This run uses the IHP SG13G2 PDK with a modified .lib file. The gates' delay, capacitance and power values were changed, so the results differ from those of the original IHP SG13G2. The other PDK files (.lef, .gds, wire RC) are unchanged.

--- src/rtl/riscv_lsu_if.sv ---
// Request/response bus between the load/store unit (master) and the cache controller (slave).
interface riscv_lsu_if #(
    parameter int XLEN   = 32,
    parameter int ADDR_W = 32
);
    logic                m_req;
    logic                m_we;
    logic [ADDR_W-1:0]   m_addr;
    logic [XLEN-1:0]     m_wdata;
    logic [XLEN/8-1:0]   m_be;
    logic                m_ready;
    logic                m_rvalid;
    logic [XLEN-1:0]     m_rdata;

    modport master (
        output m_req, m_we, m_addr, m_wdata, m_be,
        input  m_ready, m_rvalid, m_rdata
    );

    modport slave (
        input  m_req, m_we, m_addr, m_wdata, m_be,
        output m_ready, m_rvalid, m_rdata
    );
endinterface

--- src/rtl/riscv_lsu.sv ---
// Load/store unit: turns core load/store levels into a cache request/response handshake,
// steering store lanes, extending load data, rejecting misaligned accesses and aborting stuck ones.
module riscv_lsu #(
    parameter int XLEN    = 32,
    parameter int ADDR_W  = 32,
    parameter int TIMEOUT = 255
) (
    input  logic              clk,
    input  logic              reset,
    input  logic              mem_read,
    input  logic              mem_write,
    input  logic [2:0]        funct3,
    input  logic [ADDR_W-1:0] addr,
    input  logic [XLEN-1:0]   w_data,
    output logic [XLEN-1:0]   r_data,
    output logic              stall,
    output logic              misalign,
    output logic              timeout,
    riscv_lsu_if.master       bus
);
    localparam int BYTES = XLEN / 8;
    localparam int OFF_W = $clog2(BYTES);
    localparam int CNT_W = (TIMEOUT > 0) ? $clog2(TIMEOUT + 1) : 1;

    typedef enum logic [1:0] {
        ST_IDLE = 2'd0,
        ST_REQ  = 2'd1,
        ST_WAIT = 2'd2,
        ST_DONE = 2'd3
    } state_t;

    state_t             state_r;
    state_t             next_s;
    logic [CNT_W-1:0]   cnt_r;
    logic               m_req_r;
    logic               m_we_r;
    logic [ADDR_W-1:0]  m_addr_r;
    logic [XLEN-1:0]    m_wdata_r;
    logic [BYTES-1:0]   m_be_r;
    logic [2:0]         f3_r;
    logic [OFF_W-1:0]   off_r;
    logic [XLEN-1:0]    r_data_r;
    logic               misalign_r;
    logic               timeout_r;

    logic               access_s;
    logic               we_s;
    logic [OFF_W-1:0]   off_s;
    logic               illegal_s;
    logic [BYTES-1:0]   be_s;
    logic [XLEN-1:0]    wdata_s;
    logic               expire_s;
    logic               stall_s;
    logic               accept_s;
    logic               reject_s;
    logic               capture_s;
    logic               abort_s;

    function automatic logic [XLEN-1:0] load_extend(
        input logic [XLEN-1:0]  word,
        input logic [OFF_W-1:0] off,
        input logic [2:0]       f3
    );
        logic [XLEN-1:0] lane;
        lane = word >> {off, 3'b000};
        case (f3)
            3'b000:  load_extend = XLEN'($signed(lane[7:0]));
            3'b001:  load_extend = XLEN'($signed(lane[15:0]));
            3'b010:  load_extend = XLEN'($signed(lane[31:0]));
            3'b100:  load_extend = XLEN'(lane[7:0]);
            3'b101:  load_extend = XLEN'(lane[15:0]);
            3'b110:  load_extend = XLEN'(lane[31:0]);
            default: load_extend = lane;
        endcase
    endfunction

    assign access_s = mem_read | mem_write;
    assign we_s     = mem_write & ~mem_read;
    assign off_s    = addr[OFF_W-1:0];
    assign expire_s = (TIMEOUT > 0) && (cnt_r == CNT_W'(TIMEOUT - 1));

    // Access legality: funct3 not available at this XLEN counts as misaligned
    always_comb begin
        illegal_s = 1'b0;
        case (funct3)
            3'b000:  illegal_s = 1'b0;
            3'b001:  illegal_s = addr[0];
            3'b010:  illegal_s = (addr[1:0] != 2'b00);
            3'b011:  illegal_s = (XLEN != 64) || (addr[2:0] != 3'b000);
            3'b100:  illegal_s = we_s;
            3'b101:  illegal_s = we_s || addr[0];
            3'b110:  illegal_s = we_s || (XLEN != 64) || (addr[1:0] != 2'b00);
            default: illegal_s = 1'b1;
        endcase
    end

    // Byte enables and lane-replicated store data
    always_comb begin
        be_s    = '0;
        wdata_s = '0;
        case (funct3[1:0])
            2'b00: begin
                be_s    = BYTES'(1'b1) << off_s;
                wdata_s = {BYTES{w_data[7:0]}};
            end
            2'b01: begin
                be_s    = BYTES'(2'b11) << off_s;
                wdata_s = {(BYTES/2){w_data[15:0]}};
            end
            2'b10: begin
                be_s    = BYTES'(4'hF) << off_s;
                wdata_s = {(BYTES/4){w_data[31:0]}};
            end
            default: begin
                be_s    = '1;
                wdata_s = w_data;
            end
        endcase
    end

    // State register
    always_ff @(posedge clk or negedge reset) begin
        if (!reset) begin
            state_r <= ST_IDLE;
        end else begin
            state_r <= next_s;
        end
    end

    // Next-state logic; a completing handshake beats an expiring timeout
    always_comb begin
        next_s = state_r;
        case (state_r)
            ST_IDLE: begin
                if (access_s && !illegal_s) next_s = ST_REQ;
                else                        next_s = ST_IDLE;
            end
            ST_REQ: begin
                if (bus.m_ready && (m_we_r || bus.m_rvalid)) next_s = ST_DONE;
                else if (expire_s)                           next_s = ST_DONE;
                else if (bus.m_ready)                        next_s = ST_WAIT;
                else                                         next_s = ST_REQ;
            end
            ST_WAIT: begin
                if (bus.m_rvalid || expire_s) next_s = ST_DONE;
                else                          next_s = ST_WAIT;
            end
            ST_DONE: next_s = ST_IDLE;
            default: next_s = ST_IDLE;
        endcase
    end

    // Per-state control: stall, request latch, data capture and abort decisions
    always_comb begin
        stall_s   = 1'b0;
        accept_s  = 1'b0;
        reject_s  = 1'b0;
        capture_s = 1'b0;
        abort_s   = 1'b0;
        case (state_r)
            ST_IDLE: begin
                stall_s  = access_s && !illegal_s;
                accept_s = access_s && !illegal_s;
                reject_s = access_s && illegal_s;
            end
            ST_REQ: begin
                stall_s   = 1'b1;
                capture_s = bus.m_ready && !m_we_r && bus.m_rvalid;
                abort_s   = expire_s && !(bus.m_ready && (m_we_r || bus.m_rvalid));
            end
            ST_WAIT: begin
                stall_s   = 1'b1;
                capture_s = bus.m_rvalid;
                abort_s   = expire_s && !bus.m_rvalid;
            end
            ST_DONE: begin
                stall_s = 1'b0;
            end
            default: begin
                stall_s = 1'b0;
            end
        endcase
    end

    // Cycle counter for REQ/WAIT, cleared while waiting in IDLE
    always_ff @(posedge clk or negedge reset) begin
        if (!reset) begin
            cnt_r <= '0;
        end else if (state_r == ST_IDLE) begin
            cnt_r <= '0;
        end else if ((state_r == ST_REQ) || (state_r == ST_WAIT)) begin
            cnt_r <= cnt_r + CNT_W'(1);
        end
    end

    // Request fields, frozen from acceptance until the next accepted access
    always_ff @(posedge clk or negedge reset) begin
        if (!reset) begin
            m_req_r   <= 1'b0;
            m_we_r    <= 1'b0;
            m_addr_r  <= '0;
            m_wdata_r <= '0;
            m_be_r    <= '0;
            f3_r      <= 3'b000;
            off_r     <= '0;
        end else begin
            m_req_r <= (next_s == ST_REQ);
            if (accept_s) begin
                m_we_r    <= we_s;
                m_addr_r  <= {addr[ADDR_W-1:OFF_W], {OFF_W{1'b0}}};
                m_wdata_r <= wdata_s;
                m_be_r    <= be_s;
                f3_r      <= funct3;
                off_r     <= off_s;
            end
        end
    end

    // Load result and status pulses
    always_ff @(posedge clk or negedge reset) begin
        if (!reset) begin
            r_data_r   <= '0;
            misalign_r <= 1'b0;
            timeout_r  <= 1'b0;
        end else begin
            misalign_r <= reject_s;
            timeout_r  <= abort_s;
            if (capture_s) begin
                r_data_r <= load_extend(bus.m_rdata, off_r, f3_r);
            end else if (abort_s || reject_s) begin
                r_data_r <= '0;
            end
        end
    end

    assign stall       = reset & stall_s;
    assign r_data      = r_data_r;
    assign misalign    = misalign_r;
    assign timeout     = timeout_r;
    assign bus.m_req   = m_req_r;
    assign bus.m_we    = m_we_r;
    assign bus.m_addr  = m_addr_r;
    assign bus.m_wdata = m_wdata_r;
    assign bus.m_be    = m_be_r;
endmodule

--- src/flat_wrapper.sv ---
// flat-port wrapper written by rule: the top's interface ports become plain ports
module riscv_lsu_flat 
#(
    parameter int XLEN    = 32,
    parameter int ADDR_W  = 32,
    parameter int TIMEOUT = 255
)
  (clk, reset, mem_read, mem_write, funct3, addr, w_data, r_data, stall, misalign, timeout, bus_m_req, bus_m_we, bus_m_addr, bus_m_wdata, bus_m_be, bus_m_ready, bus_m_rvalid, bus_m_rdata);
  riscv_lsu_if #(.XLEN(XLEN), .ADDR_W(ADDR_W)) bus_i ();
  input  logic clk;
  input  logic reset;
  input  logic mem_read;
  input  logic mem_write;
  input  logic [2:0] funct3;
  input  logic [ADDR_W-1:0] addr;
  input  logic [XLEN-1:0] w_data;
  output logic [XLEN-1:0] r_data;
  output logic stall;
  output logic misalign;
  output logic timeout;
  output wire logic [$bits(bus_i.m_req)-1:0] bus_m_req;
  output wire logic [$bits(bus_i.m_we)-1:0] bus_m_we;
  output wire logic [$bits(bus_i.m_addr)-1:0] bus_m_addr;
  output wire logic [$bits(bus_i.m_wdata)-1:0] bus_m_wdata;
  output wire logic [$bits(bus_i.m_be)-1:0] bus_m_be;
  input wire logic [$bits(bus_i.m_ready)-1:0] bus_m_ready;
  input wire logic [$bits(bus_i.m_rvalid)-1:0] bus_m_rvalid;
  input wire logic [$bits(bus_i.m_rdata)-1:0] bus_m_rdata;
  assign bus_m_req = bus_i.m_req;
  assign bus_m_we = bus_i.m_we;
  assign bus_m_addr = bus_i.m_addr;
  assign bus_m_wdata = bus_i.m_wdata;
  assign bus_m_be = bus_i.m_be;
  assign bus_i.m_ready = bus_m_ready;
  assign bus_i.m_rvalid = bus_m_rvalid;
  assign bus_i.m_rdata = bus_m_rdata;
  riscv_lsu #(.XLEN(XLEN), .ADDR_W(ADDR_W), .TIMEOUT(TIMEOUT)) u_core (.clk(clk), .reset(reset), .mem_read(mem_read), .mem_write(mem_write), .funct3(funct3), .addr(addr), .w_data(w_data), .r_data(r_data), .stall(stall), .misalign(misalign), .timeout(timeout), .bus(bus_i));
endmodule
--- config.mk ---
export PLATFORM = ihp-sg13g2
export DESIGN_NAME = riscv_lsu_flat
export DESIGN_NICKNAME = d
export VERILOG_FILES = /design/src/rtl/riscv_lsu_if.sv /design/src/rtl/riscv_lsu.sv /design/src/flat_wrapper.sv
export SDC_FILE = /design/constraint.sdc
export NUM_CORES = 1
export LEC_CHECK = 0
export BUFFER_PORTS_ARGS = -buffer_cell sg13g2_buf_2
export CAP_MARGIN = 20
export CORE_MARGIN = 18
export CORE_UTILIZATION = 45
export DETAILED_ROUTE_END_ITERATION = 12
export LIB_FILES = /design/modified/sg13g2_stdcell_typ_1p20V_25C.lib
export PLACE_DENSITY = 0.72
export REMOVE_ABC_BUFFERS = 1
export SKIP_CTS_REPAIR_TIMING = 1
export SYNTH_ARGS = -nofsm -noshare
export SYNTH_HDL_FRONTEND = slang
export SYNTH_SLANG_ARGS = --single-unit
--- constraint.sdc ---
create_clock -name clk -period 2.5 [get_ports clk]
set_input_delay 0.375 -clock clk [delete_from_list [all_inputs] [get_ports clk]]
set_output_delay 0.375 -clock clk [all_outputs]
set_load 0.03 [all_outputs]
--- ihp-sg13g2_excerpts/config.mk ---
# From ihp-sg13g2/config.mk (excerpt)
# A value set with ?= is a default, which the design's own settings replace.
export DONT_USE_CELLS += \
sg13g2_lgcp_1 \
sg13g2_sighold \
sg13g2_slgcp_1 \
sg13g2_dfrbp_2
export IO_PLACER_V ?= Metal2
export IO_PLACER_H ?= Metal3
export CORE_MARGIN ?= 17.5
export PLACE_DENSITY ?= 0.65
export MIN_ROUTING_LAYER    ?= Metal2
export MAX_ROUTING_LAYER    ?= Metal5
--- ihp-sg13g2_excerpts/tech.lef ---
# From ihp-sg13g2/lef/sg13g2_tech.lef (excerpt)
LAYER Metal1
  TYPE ROUTING ;
  DIRECTION HORIZONTAL ;
  PITCH 0.42 ;
  WIDTH 0.16 ;
END Metal1
LAYER Metal2
  TYPE ROUTING ;
  DIRECTION VERTICAL ;
  PITCH 0.48 ;
  WIDTH 0.20 ;
END Metal2
LAYER Metal3
  TYPE ROUTING ;
  DIRECTION HORIZONTAL ;
  PITCH 0.42 ;
  WIDTH 0.20 ;
END Metal3
LAYER Metal4
  TYPE ROUTING ;
  DIRECTION VERTICAL ;
  PITCH 0.48 ;
  WIDTH 0.20 ;
END Metal4
LAYER Metal5
  TYPE ROUTING ;
  DIRECTION HORIZONTAL ;
  PITCH 0.42 ;
  WIDTH 0.20 ;
END Metal5
# From ihp-sg13g2/lef/sg13g2_stdcell.lef (excerpt)
SITE CoreSite
  CLASS CORE ;
  SIZE 0.48 BY 3.78 ;
END CoreSite
--- ihp-sg13g2_excerpts/setRC.tcl ---
# From ihp-sg13g2/setRC.tcl (excerpt)
# kohm/um and pF/um, for estimates until the routed wires are extracted.
set_layer_rc -layer Metal2 -resistance 2.53519E-03 -capacitance 1.69121E-04
set_layer_rc -layer Metal3 -resistance 1.54329E-03 -capacitance 1.82832E-04
set_layer_rc -layer Metal4 -resistance 6.31424E-04 -capacitance 1.66454E-04
set_layer_rc -layer Metal5 -resistance 6.84051E-04 -capacitance 8.57431E-05
set_wire_rc -signal -resistance 2.07259E-03 -capacitance 1.73072E-04
set_wire_rc -clock -resistance 2.48603E-03 -capacitance 1.44812E-04
--- ihp-sg13g2_excerpts/modified/cells.lib ---
/* modified .lib: these are not the original PDK's values */
/* Excerpt of the modified library that the flow read. It holds, for a selection of cell families,
   the type with the most total area after synthesis of the first run. Some cells of the worst setup
   path after layout of the first run are included. Some of that path's arcs have their delay table,
   with only the index points near the path's slews and loads. Where several tables fit an arc's
   edges, the slowest sets its delay; tables that set no delay on this path are left out. Further
   tables are examples, with their first few index points only. Other cells, attributes and tables
   are omitted. */
/* /design/modified/sg13g2_stdcell_typ_1p20V_25C.lib (modified) */
library (sg13g2_stdcell_typ_1p20V_25C) {
  delay_model : table_lookup;
  capacitive_load_unit (1,pf);
  leakage_power_unit : "1pW";
  time_unit : "1ns";
  voltage_unit : "1V";
  nom_voltage : 1.2;
  power_lut_template (POWER_7x7ds1) {
    variable_1 : input_transition_time;
    variable_2 : total_output_net_capacitance;
  }
  lu_table_template (TIMING_DELAY_7x7ds1) {
    variable_1 : input_net_transition;
    variable_2 : total_output_net_capacitance;
  }
  power_lut_template (passive_POWER_7x1ds1) {
    variable_1 : input_transition_time;
  }
  cell (sg13g2_a21oi_1) {
    area : 9.072;
    cell_leakage_power : 90.4368;
    pin (Y) {
      direction : "output";
      function : "!((A1*A2)+B1)";
    }
    pin (A1) {
      direction : "input";
      capacitance : 0.00298378;
    }
    pin (A2) {
      direction : "input";
      capacitance : 0.003019;
    }
    pin (B1) {
      direction : "input";
      capacitance : 0.00284951;
    }
  }
  cell (sg13g2_a22oi_1) {
    area : 10.8486;
    pin (Y) {
      direction : "output";
      function : "!((A1*A2)+(B1*B2))";
      timing () {
        related_pin : "A2";
        timing_sense : negative_unate;
        timing_type : combinational;
        when : "(A1 * B1)";
        cell_rise (TIMING_DELAY_7x7ds1) {
          index_1 ("0.0186, 0.0966, 0.174");
          index_2 ("0.0234, 0.039");
          values ( \
            "0.232526, 0.340787", \
            "0.273401, 0.382331", \
            "0.307713, 0.417451" \
          );
        }
      }
    }
    pin (A1) {
      direction : "input";
      capacitance : 0.00307257;
    }
    pin (A2) {
      direction : "input";
      capacitance : 0.00306473;
    }
    pin (B1) {
      direction : "input";
      capacitance : 0.00300749;
    }
    pin (B2) {
      direction : "input";
      capacitance : 0.00298524;
    }
  }
  cell (sg13g2_and2_1) {
    area : 9.072;
    cell_leakage_power : 165.132;
    pin (X) {
      direction : "output";
      function : "(A*B)";
      timing () {
        related_pin : "A";
        timing_sense : positive_unate;
        timing_type : combinational;
        cell_rise (TIMING_DELAY_7x7ds1) {
          index_1 ("0.0186, 0.0966, 0.174");
          index_2 ("0.001, 0.0234");
          values ( \
            "0.0450823, 0.0918558", \
            "0.0669713, 0.114407", \
            "0.0813355, 0.129333" \
          );
        }
      }
    }
    pin (A) {
      direction : "input";
      capacitance : 0.00261884;
    }
    pin (B) {
      direction : "input";
      capacitance : 0.0026122;
    }
  }
  cell (sg13g2_buf_2) {
    area : 9.072;
    pin (X) {
      direction : "output";
      function : "A";
      timing () {
        related_pin : "A";
        timing_sense : positive_unate;
        timing_type : combinational;
        cell_fall (TIMING_DELAY_7x7ds1) {
          index_1 ("0.0966, 0.174, 0.3294");
          index_2 ("0.001, 0.0468");
          values ( \
            "0.106088, 0.174562", \
            "0.132088, 0.202639", \
            "0.168769, 0.244506" \
          );
        }
      }
    }
    pin (A) {
      direction : "input";
      capacitance : 0.00314311;
    }
  }
  cell (sg13g2_buf_8) {
    area : 23.5872;
    cell_leakage_power : 803.52;
    pin (X) {
      direction : "output";
      function : "A";
    }
    pin (A) {
      direction : "input";
      capacitance : 0.0102789;
    }
  }
  cell (sg13g2_dfrbpq_1) {
    area : 48.9888;
    cell_leakage_power : 592.199;
    pin (Q) {
      direction : "output";
      function : "IQ";
      timing () {
        related_pin : "CLK";
        timing_sense : non_unate;
        timing_type : rising_edge;
        cell_rise (TIMING_DELAY_7x7ds1) {
          index_1 ("0.0186, 0.0966");
          index_2 ("0.0234, 0.039");
          values ( \
            "0.188323, 0.225141", \
            "0.220747, 0.257664" \
          );
        }
      }
    }
    pin (CLK) {
      direction : "input";
      capacitance : 0.00326822;
      internal_power () {
        rise_power (passive_POWER_7x1ds1) {
          index_1 ("0.0186, 0.0966");
          values ( \
            "0.0142504, 0.013752" \
          );
        }
      }
    }
    pin (D) {
      direction : "input";
      capacitance : 0.00167515;
    }
    pin (RESET_B) {
      direction : "input";
      capacitance : 0.00600226;
    }
    ff (IQ,IQN) {
      clear : "RESET_B'";
      clocked_on : "CLK";
      next_state : "D";
    }
  }
  cell (sg13g2_inv_1) {
    area : 5.4432;
    cell_leakage_power : 74.3438;
    pin (Y) {
      direction : "output";
      function : "!(A)";
      timing () {
        related_pin : "A";
        timing_sense : negative_unate;
        timing_type : combinational;
        cell_rise (TIMING_DELAY_7x7ds1) {
          index_1 ("0.0186, 0.0966, 0.174");
          index_2 ("0.001, 0.0234, 0.039");
          values ( \
            "0.0137783, 0.0568809, 0.0858518", \
            "0.0266884, 0.0853439, 0.115469", \
            "0.0331377, 0.10789, 0.141529" \
          );
        }
      }
    }
    pin (A) {
      direction : "input";
      capacitance : 0.00329757;
    }
  }
  cell (sg13g2_mux2_1) {
    area : 18.144;
    cell_leakage_power : 142.877;
    pin (X) {
      direction : "output";
      function : "(!S*A0)+(S*A1)";
      timing () {
        related_pin : "A0";
        timing_sense : positive_unate;
        timing_type : combinational;
        cell_rise (TIMING_DELAY_7x7ds1) {
          index_1 ("0.0186, 0.0966");
          index_2 ("0.001, 0.0234");
          values ( \
            "0.0925374, 0.175255", \
            "0.134134, 0.217242" \
          );
        }
      }
      internal_power () {
        related_pin : "S";
        rise_power (POWER_7x7ds1) {
          index_1 ("0.0186, 0.0966, 0.174");
          index_2 ("0.001, 0.0234");
          values ( \
            "0.0111644, 0.0116326", \
            "0.0110521, 0.0114965", \
            "0.0110137, 0.011371" \
          );
        }
      }
    }
    pin (A0) {
      direction : "input";
      capacitance : 0.00275274;
    }
    pin (A1) {
      direction : "input";
      capacitance : 0.00285576;
    }
    pin (S) {
      direction : "input";
      capacitance : 0.00499981;
    }
  }
  cell (sg13g2_nand2_1) {
    area : 7.2576;
    cell_leakage_power : 82.0581;
    pin (Y) {
      direction : "output";
      function : "!(A*B)";
      timing () {
        related_pin : "A";
        timing_sense : negative_unate;
        timing_type : combinational;
        cell_rise (TIMING_DELAY_7x7ds1) {
          index_1 ("0.0186, 0.0966");
          index_2 ("0.001, 0.0234");
          values ( \
            "0.0190831, 0.0729627", \
            "0.0367127, 0.108791" \
          );
        }
      }
      internal_power () {
        related_pin : "B";
        rise_power (POWER_7x7ds1) {
          index_1 ("0.0186, 0.0966");
          index_2 ("0.001, 0.0234, 0.039");
          values ( \
            "0.00314577, 0.0033837, 0.00334389", \
            "0.00289975, 0.00316417, 0.00317255" \
          );
        }
      }
    }
    pin (A) {
      direction : "input";
      capacitance : 0.00297251;
    }
    pin (B) {
      direction : "input";
      capacitance : 0.00306746;
    }
  }
  cell (sg13g2_nor2_1) {
    area : 7.2576;
    pin (Y) {
      direction : "output";
      function : "!(A+B)";
      timing () {
        related_pin : "B";
        timing_sense : negative_unate;
        timing_type : combinational;
        cell_fall (TIMING_DELAY_7x7ds1) {
          index_1 ("0.0186, 0.0966");
          index_2 ("0.001, 0.0234");
          values ( \
            "0.0151377, 0.050881", \
            "0.0298056, 0.0826489" \
          );
        }
      }
    }
    pin (A) {
      direction : "input";
      capacitance : 0.00437858;
    }
    pin (B) {
      direction : "input";
      capacitance : 0.00420345;
    }
  }
  cell (sg13g2_nor2b_1) {
    area : 9.072;
    cell_leakage_power : 128.955;
    pin (Y) {
      direction : "output";
      function : "!(A+!B_N)";
    }
    pin (A) {
      direction : "input";
      capacitance : 0.00420981;
    }
    pin (B_N) {
      direction : "input";
      capacitance : 0.00326294;
    }
  }
  cell (sg13g2_o21ai_1) {
    area : 9.072;
    cell_leakage_power : 84.8488;
    pin (Y) {
      direction : "output";
      function : "!((A1+A2)*B1)";
      timing () {
        related_pin : "A1";
        timing_sense : negative_unate;
        timing_type : combinational;
        cell_rise (TIMING_DELAY_7x7ds1) {
          index_1 ("0.0186, 0.0966, 0.174");
          index_2 ("0.001, 0.0234");
          values ( \
            "0.0668415, 0.223627", \
            "0.0953483, 0.256032", \
            "0.113884, 0.283765" \
          );
        }
      }
    }
    pin (A1) {
      direction : "input";
      capacitance : 0.0047876;
    }
    pin (A2) {
      direction : "input";
      capacitance : 0.00474365;
    }
    pin (B1) {
      direction : "input";
      capacitance : 0.00455767;
    }
  }
  cell (sg13g2_or2_1) {
    area : 9.072;
    cell_leakage_power : 98.8097;
    pin (X) {
      direction : "output";
      function : "(A+B)";
      timing () {
        related_pin : "A";
        timing_sense : positive_unate;
        timing_type : combinational;
        cell_rise (TIMING_DELAY_7x7ds1) {
          index_1 ("0.174, 0.3294");
          index_2 ("0.001, 0.0234");
          values ( \
            "0.104572, 0.164529", \
            "0.135447, 0.197091" \
          );
        }
      }
    }
    pin (A) {
      direction : "input";
      capacitance : 0.00301187;
    }
    pin (B) {
      direction : "input";
      capacitance : 0.00280249;
    }
  }
  cell (sg13g2_tielo) {
    area : 7.2576;
    cell_leakage_power : 71.7315;
    pin (L_LO) {
      direction : "output";
      function : "0";
    }
  }
  cell (sg13g2_xnor2_1) {
    area : 14.5152;
    cell_leakage_power : 225.93;
    pin (Y) {
      direction : "output";
      function : "!(A^B)";
      timing () {
        related_pin : "A";
        timing_sense : non_unate;
        timing_type : combinational;
        cell_rise (TIMING_DELAY_7x7ds1) {
          index_1 ("0.0186, 0.0966, 0.174");
          index_2 ("0.001, 0.0234");
          values ( \
            "0.0658193, 0.225562", \
            "0.0991447, 0.264485", \
            "0.119847, 0.298104" \
          );
        }
      }
    }
    pin (A) {
      direction : "input";
      capacitance : 0.00590288;
    }
    pin (B) {
      direction : "input";
      capacitance : 0.00534273;
    }
  }
}
(results with the modified .lib)
# ---- Yosys cells after proc, flatten, opt, wreduce, memory -nomap -nowiden
# Index checks and enable logic that the tools add are counted.
dict set report word_totals {
  register_bits 117
  output_inout_bits 105
}
dict set report op_classes {
  reduce_logical 24
  n_shift 4
  bitwise_logic 4
  n_addsub 1
  n_mux 19
  eq_ne 14
}
# operator n
set ops {}
lappend ops {{one-hot mux 32 bit (4 select lines)} 1}
lappend ops {{two-way mux 32 bit} 2}
lappend ops {{one-hot mux 32 bit (2 select lines)} 1}
lappend ops {{right shift 32 x 5 -> 32 bit} 1}
lappend ops {{two-way mux 8 bit} 2}
lappend ops {{== test 3 bit (second input constant)} 4}
lappend ops {{one-hot mux 4 bit (3 select lines)} 1}
lappend ops {{adder 8 x 1 -> 8 bit (second input constant)} 1}
lappend ops {{== test 8 bit (second input constant)} 1}
lappend ops {{one-hot mux 2 bit (4 select lines)} 1}
lappend ops {{logical AND 1 bit} 7}
lappend ops {{== test 2 x 1 -> 1 bit (second input constant)} 3}
lappend ops {{== test 2 bit (second input constant)} 3}
lappend ops {{== test 3 x 1 -> 1 bit (second input constant)} 2}
lappend ops {{zero test 3 bit} 2}
lappend ops {{two-way mux 2 bit} 3}
lappend ops {{nonzero test 2 bit} 3}
lappend ops {{logical OR 1 bit} 5}
lappend ops {{one-hot mux 1 bit (5 select lines)} 1}
lappend ops {{zero test 1 bit} 4}
lappend ops {{zero test 2 bit} 2}
lappend ops {{two-way mux 1 bit} 4}
lappend ops {{one-hot mux 1 bit (2 select lines)} 2}
lappend ops {{left shift 1 x 2 -> 4 bit (first input constant)} 1}
lappend ops {{8 further kinds} 9}

# ---- Longest topological paths before layout
# Gate-level depths: netlist of the first run.
dict set report depth {
  depth_word 9
  ltp_mapped 9
}

# ---- Worst setup path after synthesis of the first run
# Ideal clock, no wire load.
dict set report synth_timing {
  path_kind {input-to-output}
  start {input port addr[0]}
  end {output port stall}
  path_stages 8
  path_buffers 4
  setup_slack_ns 0.732
  t_arrival_ns 1.393
  required_time_ns 2.125
  cell_sequence {buf_8 -> a21o_2 -> a21oi_1 -> a22oi_1 -> buf_4 -> buf_16 -> buf_8 -> a21oi_1}
}
dict set report synth_between {
  elab_chain_len 6
  elab_cells_between_ends 7
  cone_classes {mux (2); bitwise (1); reduce/logical (4)}
}
# item line
set synth_rtl {}
lappend synth_rtl {{start: declaration} flat_wrapper.sv:15} ;# input logic [ADDR_W-1:0] addr;
lappend synth_rtl {{nonzero test 2 bit or logical OR 1 bit (tied branches)} {riscv_lsu.sv:88, riscv_lsu.sv:91}}
lappend synth_rtl {{one-hot mux 1 bit (5 select lines) *} riscv_lsu.sv:85} ;# case (funct3)
lappend synth_rtl {{zero test 1 bit *} riscv_lsu.sv:162} ;# stall_s = access_s && !illegal_s;
lappend synth_rtl {{logical AND 1 bit *} riscv_lsu.sv:162}
lappend synth_rtl {{one-hot mux 1 bit (3 select lines) *} riscv_lsu.sv:160} ;# case (state_r)
lappend synth_rtl {{bitwise AND 1 bit *} riscv_lsu.sv:236} ;# assign stall = reset & stall_s;
lappend synth_rtl {{end: declaration} flat_wrapper.sv:18} ;# output logic stall;
# Every way passes the cells marked *; elsewhere a longest branch is shown, timed or not.

# ---- Worst setup path after layout of the first run
dict set report layout_timing {
  start {register u_core.state_r[0]}
  end {output port stall}
}
dict set report layout_between {
  elab_chain_len 4
  elab_cells_between_ends 7
  cone_classes {eq/ne (3); mux (1); bitwise (1); reduce/logical (2)}
}
# item line
set layout_rtl {}
lappend layout_rtl {{start: declaration} riscv_lsu.sv:32} ;# state_t state_r;
lappend layout_rtl {{start signal: assignment} riscv_lsu.sv:126} ;# state_r <= next_s;
lappend layout_rtl {{== test 2 bit or == test 2 x 1 -> 1 bit (tied branches)} riscv_lsu.sv:160}
lappend layout_rtl {{OR reduction 2 bit (no line)} n/a}
lappend layout_rtl {{one-hot mux 1 bit (3 select lines) *} riscv_lsu.sv:160}
lappend layout_rtl {{bitwise AND 1 bit *} riscv_lsu.sv:236}
# Marked as above.

# ---- Use of the excerpt's cells after synthesis of the first run
# lib_cell n area_um2
set synth_cells_by_type {}
lappend synth_cells_by_type {dfrbpq_1 117 5731.7}
lappend synth_cells_by_type {mux2_1 63 1143.1}
lappend synth_cells_by_type {nand2_1 87 631.4}
lappend synth_cells_by_type {o21ai_1 62 562.5}
lappend synth_cells_by_type {a21oi_1 49 444.5}
lappend synth_cells_by_type {buf_8 13 306.6}
lappend synth_cells_by_type {a22oi_1 25 271.2}
lappend synth_cells_by_type {nor2b_1 22 199.6}
lappend synth_cells_by_type {nor2_1 24 174.2}
lappend synth_cells_by_type {or2_1 9 81.6}
lappend synth_cells_by_type {buf_2 7 63.5}
lappend synth_cells_by_type {inv_1 11 59.9}
lappend synth_cells_by_type {and2_1 3 27.2}
lappend synth_cells_by_type {xnor2_1 1 14.5}
lappend synth_cells_by_type {tielo 1 7.3}
lappend synth_cells_by_type {{types not in the excerpt (16)} 114 1242.9}
lappend synth_cells_by_type {{all cells} 608 10961.7}

# ---- Slew, load and delay along the final worst setup path of the first run
# Loads are pin plus wire capacitance. Wire resistance can move a delay away from a plain table lookup.
dict set report layout_path_start {
  path_kind {reg-to-output}
  launch_clock_arrival_ns 0.4205
}
# lib_cell pins edges wire_delay_in_ns input_transition_ns output_load_pF arc_delay_ns
set layout_path_arcs {}
lappend layout_path_arcs {dfrbpq_1 {CLK -> Q} {rise -> rise} 0.0000 0.0250 0.0363 0.2210}
lappend layout_path_arcs {buf_1 {A -> X} {rise -> rise} 0.0007 0.1296 0.0380 0.2169}
lappend layout_path_arcs {or2_1 {A -> X} {rise -> rise} 0.0003 0.1748 0.0133 0.1376}
lappend layout_path_arcs {nor2_1 {B -> Y} {rise -> fall} 0.0001 0.0579 0.0037 0.0279}
lappend layout_path_arcs {a22oi_1 {A2 -> Y} {fall -> rise} 0.0000 0.0180 0.0275 0.2603}
lappend layout_path_arcs {a21oi_1 {A2 -> Y} {rise -> fall} 0.0002 0.3114 0.0106 0.2115}
lappend layout_path_arcs {buf_2 {A -> X} {fall -> fall} 0.0002 0.1357 0.0319 0.1658}
dict set report layout_capture {
  t_arrival_ns 1.6635
  required_time_ns 2.1250
  setup_slack_ns 0.4615
}

(results with the modified .lib)
==> metrics, run 1 <==
WL Metal4 283 um; Worst Path Max Fanout 8; pre-CTS setup slack 0.5089 ns; switching share of power 24.88%; max incr delay on CP 0.26 ns; Crit-path slowest cell a22oi_1; final max-slew violation count 0; worst path bufs/invs 2; port bufs 207; part of the cycle the worst path needs 81.54%; CP delay by family, top compound AO/OA/AOI/OAI gates; Detail Route Antenna Nets 0; max-fanout violation count 1; critical path, cell by cell buf_1 -> or2_1 -> nor2_1 -> a22oi_1 -> a21oi_1 -> buf_2; synth warn 1; die area 0.03689 mm2; die width 192.1 um; Final Wtd Congestion 0.5509; vias in the first global route 5475; drt pass-1 iters 4; Clk Latency, worst-skew pair 0.43 ns; Fin. Hold Viols 0; final worst slack 0.4615 ns; total net switching power 0.002938 W; Cell Area, Synth 0.01096 mm2; ant diodes 0; # rows 41; Setup crit end kind primary output; global route overflow 0; kind of critical path register to primary output; fraction of layout cells with a size suffix above 1 28.79%; Power Internal 0.008866 W; clock buffer depth 3; Placed Cells 843; Syn Inst Count 608; Leakage Power 864.4 nW; Inserted Clock Buffers 49; sequential area share after synthesis 52.29%; CTS Sinks 117; Synth cell types 31; H-tree Lvls 5; max-cap violations 0; Clock power frac 29.5%; WL/cell 27.79 um; RSZ-0062 raised after global routing no; core area 0.02410 mm2; pwr dens 832.1 mW/mm2; failing checks fanout limit; WL Metal3 11350 um; combinational share of power 27.5%; Synth Register Bits 117; initial cell density of the core 45.48%; Die H 192.1 um; CTS clock-pin slew for the worst setup and hold paths 0.03 ns; status finished, violations left; DPL Wire Length 19840 um; drt total wl 25090 um; Initial DRC Count 241; I/O pins 210; CTS Root Cell buf_8; Hold Path Class input pin to register; Tapcell Cnt 0; Post-Layout Cell Count 903; crit path time final 2.038 ns; first-pass GRT wire length 37860 um; Flop pwr share 43.0%; Setup violations, final 0; IR drop worst, VDD 0.01270 V; startpoint types register; initial antenna violation count 0; Crit path required time 2.12 ns; layout net count 999; Remaining DRCs 0; clk_skew 0.008591 ns; Metal2 WL 13450 um; All-Layer GR Usage 8.864%; Slew headroom 81.40%; Arr. time, crit path 1.66 ns; synthesis-to-layout area growth 29.41%; Syn Area/Cell 18.03 um2; worst-margin pin slew 0.4665 ns; vias per inst 5.780; TritonCTS clock tree done; total via count in the routed design 5219; largest net degree at the start of global routing 17; max frequency 490.6 MHz
## power groups by stage
stage / Combinational [W] / Clock [W] / Sequential (W)
after floorplan: 0.00153 / 0 / 0.00574
after global placement: 0.00321 / 0 / 0.00510
after detailed placement: 0.00326 / 0 / 0.00511
after CTS: 0.00327 / 0.00351 / 0.00509
after global routing: 0.00347 / 0.00362 / 0.00515
final: 0.00325 / 0.00348 / 0.00508
## routing by layer
layer   global-route usage (%)  up-vias  share of wire (%)
Metal1                       -     2779                  -
Metal2                   21.63     2381                 54
Metal3                   14.50       59                 45
Metal4                 0.09722        0                1.1
Metal5                       0        -                  0
## final timing paths
check	endpoint	cells past startpoint	startpoint	slack (ns)
setup reg to reg	u_core.bus.m_wdata[0]	8	u_core.state_r[0]	0.68
setup / recovery	stall	6	u_core.state_r[0]	0.46
hold reg to reg	u_core.bus.m_wdata[25]	2	u_core.bus.m_wdata[25]	0.25
max in group asynchronous	u_core.bus.m_wdata[1]	4	reset	1.44
hold / removal	u_core.bus.m_addr[6]	2	addr[6]	0.15
min in group asynchronous	u_core.r_data[7]	1	reset	0.23
## cell usage after synthesis (all sizes together)
master / count / area, um2
dfrbpq: 117 / 5732
nand2: 88 / 642.3
mux2: 64 / 1163
o21ai: 62 / 562.5
a21oi: 50 / 459.0
buf: 49 / 776.6
nand3: 38 / 344.7
a22oi: 25 / 271.2
nor2: 24 / 174.2
nand2b: 22 / 199.6
nor2b: 22 / 199.6
inv: 11 / 59.88
or2: 9 / 81.65
nor3: 7 / 63.50
nand4: 6 / 65.32
a21o: 3 / 39.92
and2: 3 / 27.22
a221oi: 2 / 29.03
nor4: 2 / 21.77
and4: 1 / 14.52
or3: 1 / 12.70
tielo: 1 / 7.258
xnor2: 1 / 14.52
## stage by stage
step	total power, W	hold WS (ns)	setup TNS [ns]	cell area (um2)	util, %
floorplan	0.007272	0.2464	-150.82	10190	-
global placement	0.008311	0.2406	0	12620	52.37
detailed placement	0.008371	0.2451	0	12620	52.37
CTS	0.01187	0.1091	0	14190	58.86
global route	0.01224	0.1143	0	14190	58.86
finish	0.01180	0.1523	0	14190	58.86
## layout make-up
| class | instances | area [um2] |
|---|---|---|
| Clock inverter | 11 | 59.88 |
| Multi-Input combinational cell | 430 | 4387 |
| Timing Repair Buffer | 283 | 2429 |
| Fill cell | 1279 | 9916 |
| Sequential cell | 117 | 5732 |
| Clock buffer | 49 | 1504 |
| Inverter | 11 | 59.88 |
| Tie cell | 2 | 14.52 |
## flip-flops by register name, summed over array words and instances, names as in the netlist
register and cells:
u_core.bus.m_wdata 32, u_core.r_data 32, u_core.bus.m_addr 30, u_core.cnt_r 8, u_core.bus.m_be 4, u_core.f3_r 3
u_core.off_r 2, u_core.state_r 2, u_core.bus.m_req 1, u_core.bus.m_we 1, u_core.misalign 1, u_core.timeout 1
## cell families (layout without fill, tap and decap cells)
logic type / count (synthesis) / after routing / synth area share [%]
muxes: 64 / 64 / 10.61
other: 1 / 2 / 0.06621
DFF: 117 / 117 / 52.29
xor gates and xnor gates: 1 / 1 / 0.1324
AOI/OAI and AO/OA: 142 / 142 / 12.42
and+or+nand+nor: 223 / 223 / 16.85
buffers and inverters: 60 / 354 / 7.631
## cell usage in the layout, fill, tap and decap left out, drive strengths merged
master / netlist / routed
buf: 49 / 332
dfrbpq: 117 / 117
nand2: 88 / 88
mux2: 64 / 64
o21ai: 62 / 62
a21oi: 50 / 50
nand3: 38 / 38
a22oi: 25 / 25
nor2: 24 / 24
inv: 11 / 22
nor2b: 22 / 22
nand2b: 22 / 22
or2: 9 / 9
nor3: 7 / 7
nand4: 6 / 6
and2: 3 / 3
a21o: 3 / 3
nor4: 2 / 2
a221oi: 2 / 2
tielo: 1 / 2
xnor2: 1 / 1
or3: 1 / 1
and4: 1 / 1
No activity file was read; power rests on OpenSTA's default activity.
==> run 2: changes to the inputs <==
- clock period: 2.5 -> 2.13 ns (I/O delays scaled with it)
(results with the modified .lib)
==> run 2 against run 1 <==
Net effect:
- the run still ends with fanout limit unresolved
- clock-buffer cell count unchanged
- non-clock buffer count rose by 4
- utilization up 0.35 points
- via count shrank 0.79%
- first-iteration DRC count decreased by 17%
- flip-flop and latch count unchanged
- sequential share of layout area down 0.24 points
- clock power is 17% higher
- cell count grew 0.44%
==> metrics, run 2 (synthesis gave the netlist of run 1 again) <==
Hold Path Class input pin to register; Setup violations, final 0 (unchanged); Setup crit end kind primary output; footprint of the multi-input gates 0.004387 mm2 (unchanged); # rows 41 (unchanged); ant diodes 0 (unchanged); port bufs 207 (unchanged); # fillers 1267 (-0.94%); H-tree Lvls 5 (unchanged); pwr dens 970.9 mW/mm2 (+17%); max-cap violations 0 (unchanged); kind of critical path register to primary output; Post-Layout Cell Count 907 (+0.44%); fraction of layout cells with a size suffix above 1 29.66% (+0.87 points); Crit. Startpoint u_core.state_r[0]; Fin. Hold Viols 0 (unchanged); Tapcell Cnt 0 (unchanged); Hold WS 0.09552 ns (-0.05676 ns); vias in the first global route 5340 (-2.5%); CTS Sinks 117 (unchanged); worst reg2reg path startpoint u_core.state_r[1]; status finished, violations left; failing checks fanout limit; vias per inst 5.709 (-1.2%); IR drop worst, VDD 0.01493 V (+18%); WL/cell 26.88 um (-3.3%); total via count in the routed design 5178 (-0.79%); CTS Root Cell buf_8; synthesis-to-layout area growth 30.19%; part of the cycle the worst path needs 89.74%; core area 0.02410 mm2 (unchanged); commonest cells after routing, fill and taps aside 212 x buf_2, 117 x dfrbpq_1, 87 x nand2_1; largest net degree at the start of global routing 17 (unchanged); crit path time final 1.911 ns; CP delay by family, top compound AO/OA/AOI/OAI gates; Final Wtd Congestion 0.5518 (+0.16%); clock buffer depth 3 (unchanged); Clk Latency, worst-skew pair 0.43 ns (about the same); Final Cell Area 0.01427 mm2 (+0.60%); RSZ-0062 raised after global routing no; Leakage Power 862.5 nW (-0.22%); Remaining DRCs 0 (unchanged); max frequency 523.2 MHz; final worst slack 0.2186 ns (-0.2429 ns); initial cell density of the core 45.48% (unchanged); DPL Wire Length 19570 um (-1.4%); TritonCTS clock tree done; Die H 192.1 um (unchanged); max-fanout violation count 1 (unchanged); final core occ 59.21% (+0.35 points); CTS clock-pin slew for the worst setup and hold paths 0.03 ns (about the same); area of placed instances 0.01271 mm2 (+0.68%); die area 0.03689 mm2 (unchanged); worst path bufs/invs 1 (-1); global route overflow 0 (unchanged); startpoint types register; worst-margin pin slew 0.4862 ns (+0.01966 ns); Arr. time, crit path 1.59 ns (-0.07 ns); Worst Path Max Fanout 8 (unchanged); HP Start addr[15]; drt total wl 24380 um (-2.8%); die width 192.1 um (unchanged); Crit path required time 1.81 ns (-0.31 ns); most common cell after layout, fill and taps aside buf_2; Slew headroom 80.61% (-0.78 points); drt pass-1 iters 4 (unchanged); Detail Route Antenna Nets 0 (unchanged); I/O pins 210 (unchanged); pre-CTS setup slack 0.2740 ns (-0.2349 ns); Sequential Area 0.005732 mm2 (unchanged); max incr delay on CP 0.36 ns (+0.10 ns); Crit-path slowest cell a22oi_1; layout net count 1003 (+0.40%); Initial DRC Count 200 (-17%); All-Layer GR Usage 8.654% (-0.21 points); initial antenna violation count 0 (unchanged); first-pass GRT wire length 36460 um (-3.7%); Inserted Clock Buffers 49 (unchanged); final max-slew violation count 0 (unchanged); Placed Cells 847 (+0.47%); clk_skew 0.007440 ns (-0.001151 ns); critical path, cell by cell or2_1 -> nor2_1 -> a22oi_1 -> a21oi_1 -> buf_2
==> run 2: layout make-up <==
cell class | instances | share of cell area (%)
Tie cell | 2 | 0.1017
Timing Repair Buffer | 287 | 17.62
Clock buffer | 49 | 10.54
Sequential cell | 117 | 40.16
Inverter | 11 | 0.4195
Clock inverter | 11 | 0.4195
Multi-Input combinational cell | 430 | 30.74
==> run 2: path summary, 6_finish.rpt <==
path / depth (start not counted) / slack [ns] / end
min in group asynchronous: 2 / 0.33 / u_core.r_data[31]
max: 5 / 0.22 / stall
min reg2reg: 2 / 0.25 / u_core.bus.m_wdata[23]
max reg2reg: 7 / 0.35 / u_core.r_data[13]
min: 2 / 0.1 / u_core.bus.m_addr[15]
max in group asynchronous: 3 / 1.35 / u_core.bus.m_wdata[26]
==> run 2: per-stage QoR <==
step                      power (W)  setup TNS, ns
final                       0.01386              0
after global routing        0.01437              0
after CTS                   0.01393              0
after detailed placement   0.009838              0
after global placement     0.009793              0
after floorplan            0.008536        -174.35
==> run 2: metal layers <==
metal   up-vias  wire (um)  part of all wire [%]  track usage (%)
Metal5        -          0                     0                0
Metal1     2803          -                     -                -
Metal2     2292      12490                    51            20.79
Metal3       83      11320                    46            14.41
Metal4        0        572                   2.3          0.09722
==> run 2: report_power, final <==
part,internal [W],total [W],switching [W]
registers,0.00556,0.00597,0.000410
logic,0.00179,0.00382,0.00203
clock network,0.00309,0.00407,0.000979
total,0.0104,0.0139,0.00342
==> run 3: changes to the inputs <==
==> constraint.sdc (replaced) <==
create_clock -name clk -period 2.13 [get_ports clk]
set_input_delay 0.213 -clock clk [delete_from_list [all_inputs] [get_ports clk]]
set_output_delay 0.213 -clock clk [all_outputs]
set_load 0.03 [all_outputs]
(results with the modified .lib)
==> run 3 against run 2 <==
Net effect:
- the flow still finishes with violations (fanout limit)
- flip-flop and latch count is the same
- clock power about the same
- sequential share of layout area fell by 1.5 points
- via count up 4.8%
- combinational power is 1% higher
- hold slack lost 0.093 ns
- non-clock buffer count grew 34
- fmax up 12%
- clock-buffer cell count unchanged
- worst setup slack better by 0.20 ns
- critical path type unchanged
- critical endpoint unchanged
- largest power group unchanged
==> metrics, run 3 (synthesis gave the netlist of run 1 again) <==
clk_skew 0.007143 ns (-0.0002969 ns); core area 0.02410 mm2 (unchanged); CTS Root Cell buf_8; drt total wl 25420 um (+4.3%); Tapcell Cnt 0 (unchanged); fraction of layout cells with a size suffix above 1 28.91% (-0.75 points); failing checks fanout limit; max incr delay on CP 0.23 ns (-0.13 ns); drt pass-1 iters 4 (unchanged); total negative setup slack 0 ns (unchanged); I/O pins 210 (unchanged); H-tree Lvls 5 (unchanged); max-fanout violation count 1 (unchanged); Tot Pwr 0.01393 W (+0.51%); reg2reg path depth 6 (-1); Crit path required time 1.92 ns (+0.11 ns); Setup violations, final 0 (unchanged); die area 0.03689 mm2 (unchanged); Worst Path Max Fanout 8 (unchanged); kind of critical path register to primary output; crit path time final 1.709 ns (-0.2022 ns); Die H 192.1 um (unchanged); commonest cells after routing, fill and taps aside 218 x buf_2, 117 x dfrbpq_1, 87 x nand2_1; worst path bufs/invs 2 (+1); layout net count 1037 (+3.4%); max-cap violations 0 (unchanged); ant diodes 0 (unchanged); total via count in the routed design 5426 (+4.8%); area of placed instances 0.01266 mm2 (-0.39%); Hold Crit Depth 3 (+1); Initial DRC Count 287 (+44%); CTS Sinks 117 (unchanged); part of the cycle the worst path needs 80.24% (-9.5 points); # rows 41 (unchanged); status finished, violations left; die width 192.1 um (unchanged); vias in the first global route 5573 (+4.4%); critical path, cell by cell or2_1 -> nor2_1 -> a22oi_1 -> buf_2 -> a21oi_1 -> buf_2; Hold WS 0.002252 ns (-0.09327 ns); DPL Wire Length 19480 um (-0.43%); IR drop worst, VDD 0.01314 V (-12%); Detail Route Antenna Nets 0 (unchanged); vias per inst 5.766 (+1.0%); initial antenna violation count 0 (unchanged); final max-slew violation count 0 (unchanged); TritonCTS clock tree done; All-Layer GR Usage 8.795% (+0.14 points); initial cell density of the core 45.48% (unchanged); RSZ-0062 raised after global routing no; most common cell after layout, fill and taps aside buf_2; first-pass GRT wire length 37360 um (+2.5%); Slew headroom 81.68% (+1.1 points); global route overflow 0 (unchanged); CP delay by family, top buffers and inverters; Clk Latency, worst-skew pair 0.43 ns (about the same); CTS clock-pin slew for the worst setup and hold paths 0.03 ns (about the same); Inserted Clock Buffers 49 (unchanged); clock buffer depth 3 (unchanged); Setup crit end kind primary output; Final Wtd Congestion 0.5493 (-0.45%); Hold Path Class input pin to register; port bufs 207 (unchanged); worst-margin pin slew 0.4594 ns (-0.02680 ns); # fillers 1246 (-1.7%); Crit-path slowest cell dfrbpq_1; Leakage Power 829.0 nW (-3.9%); startpoint types register; Final Cell Area 0.01484 mm2 (+4.0%); Crit path top cell by count buf_2; critical path depth in cells 6 (+1); Fin. Hold Viols 0 (unchanged); largest net degree at the start of global routing 17 (unchanged); WL/cell 27.01 um (+0.49%); Remaining DRCs 0 (unchanged); max frequency 585.1 MHz (+12%); pwr dens 938.2 mW/mm2 (-3.4%); synthesis-to-layout area growth 35.40%; Arr. time, crit path 1.50 ns (-0.09 ns)
-- run 3: cell count changes in the layout (fill, tap and decap cells not counted), sizes merged --
cell,before,now
buf,336,332
dlygate4sd3,0,38
-- run 3: final cells by class --
cell class | instances | area, um2 | share of cell area (%)
clock buffer | 49 | 1504 | 10.13
clock inverter | 11 | 59.88 | 0.4034
inverter | 11 | 59.88 | 0.4034
multi-input combinational | 430 | 4387 | 29.56
sequential | 117 | 5732 | 38.61
tie | 2 | 14.52 | 0.09779
timing repair buffer | 321 | 3086 | 20.79
-- run 3: worst paths after layout --
path	startpoint	endpoint	slack, ns
min reg2reg	u_core.bus.m_wdata[20]	u_core.bus.m_wdata[20]	0.25
min	bus_m_rdata[25]	u_core.r_data[25]	0.002
max in group asynchronous	reset	u_core.bus.m_addr[13]	1.37
max	u_core.state_r[1]	stall	0.42
min in group asynchronous	reset	u_core.r_data[31]	0.06
max reg2reg	u_core.state_r[1]	u_core.r_data[12]	0.53
-- run 3: report_power, final --
group / switching [W] / internal [W] / total (W)
Sequential: 0.000404 / 0.00556 / 0.00596
Clock: 0.000999 / 0.00310 / 0.00410
Combinational: 0.00206 / 0.00181 / 0.00387
Total: 0.00346 / 0.0105 / 0.0139
-- run 3: worst register-to-register path: cells and delay by family (launching register included) --
kind	cells	stage delay [ns]
AO/OA/AOI/OAI	2	0.40
XOR/XNOR	1	0.19
buffers and inverters	1	0.26
flip-flops	1	0.23
AND/OR/NAND/NOR	2	0.43
-- run 3: routing by layer --
metal,vias up,track usage [%],wire (um)
Metal1,2862,-,-
Metal2,2465,20.87,13360
Metal3,99,14.81,11520
Metal4,0,0.1458,535
Metal5,-,0,0
-- run 3: metrics by stage --
step / worst slack (ns) / instances / util [%]
2_1_floorplan: -3.024 / 560 / -
3_3_place_gp: 0.5777 / 843 / 52.52
4_1_cts: 0.4167 / 903 / 59.01
3_5_place_dp: 0.5403 / 843 / 52.52
5_1_grt: 0.2692 / 941 / 61.59
6_report: 0.4208 / 941 / 61.59
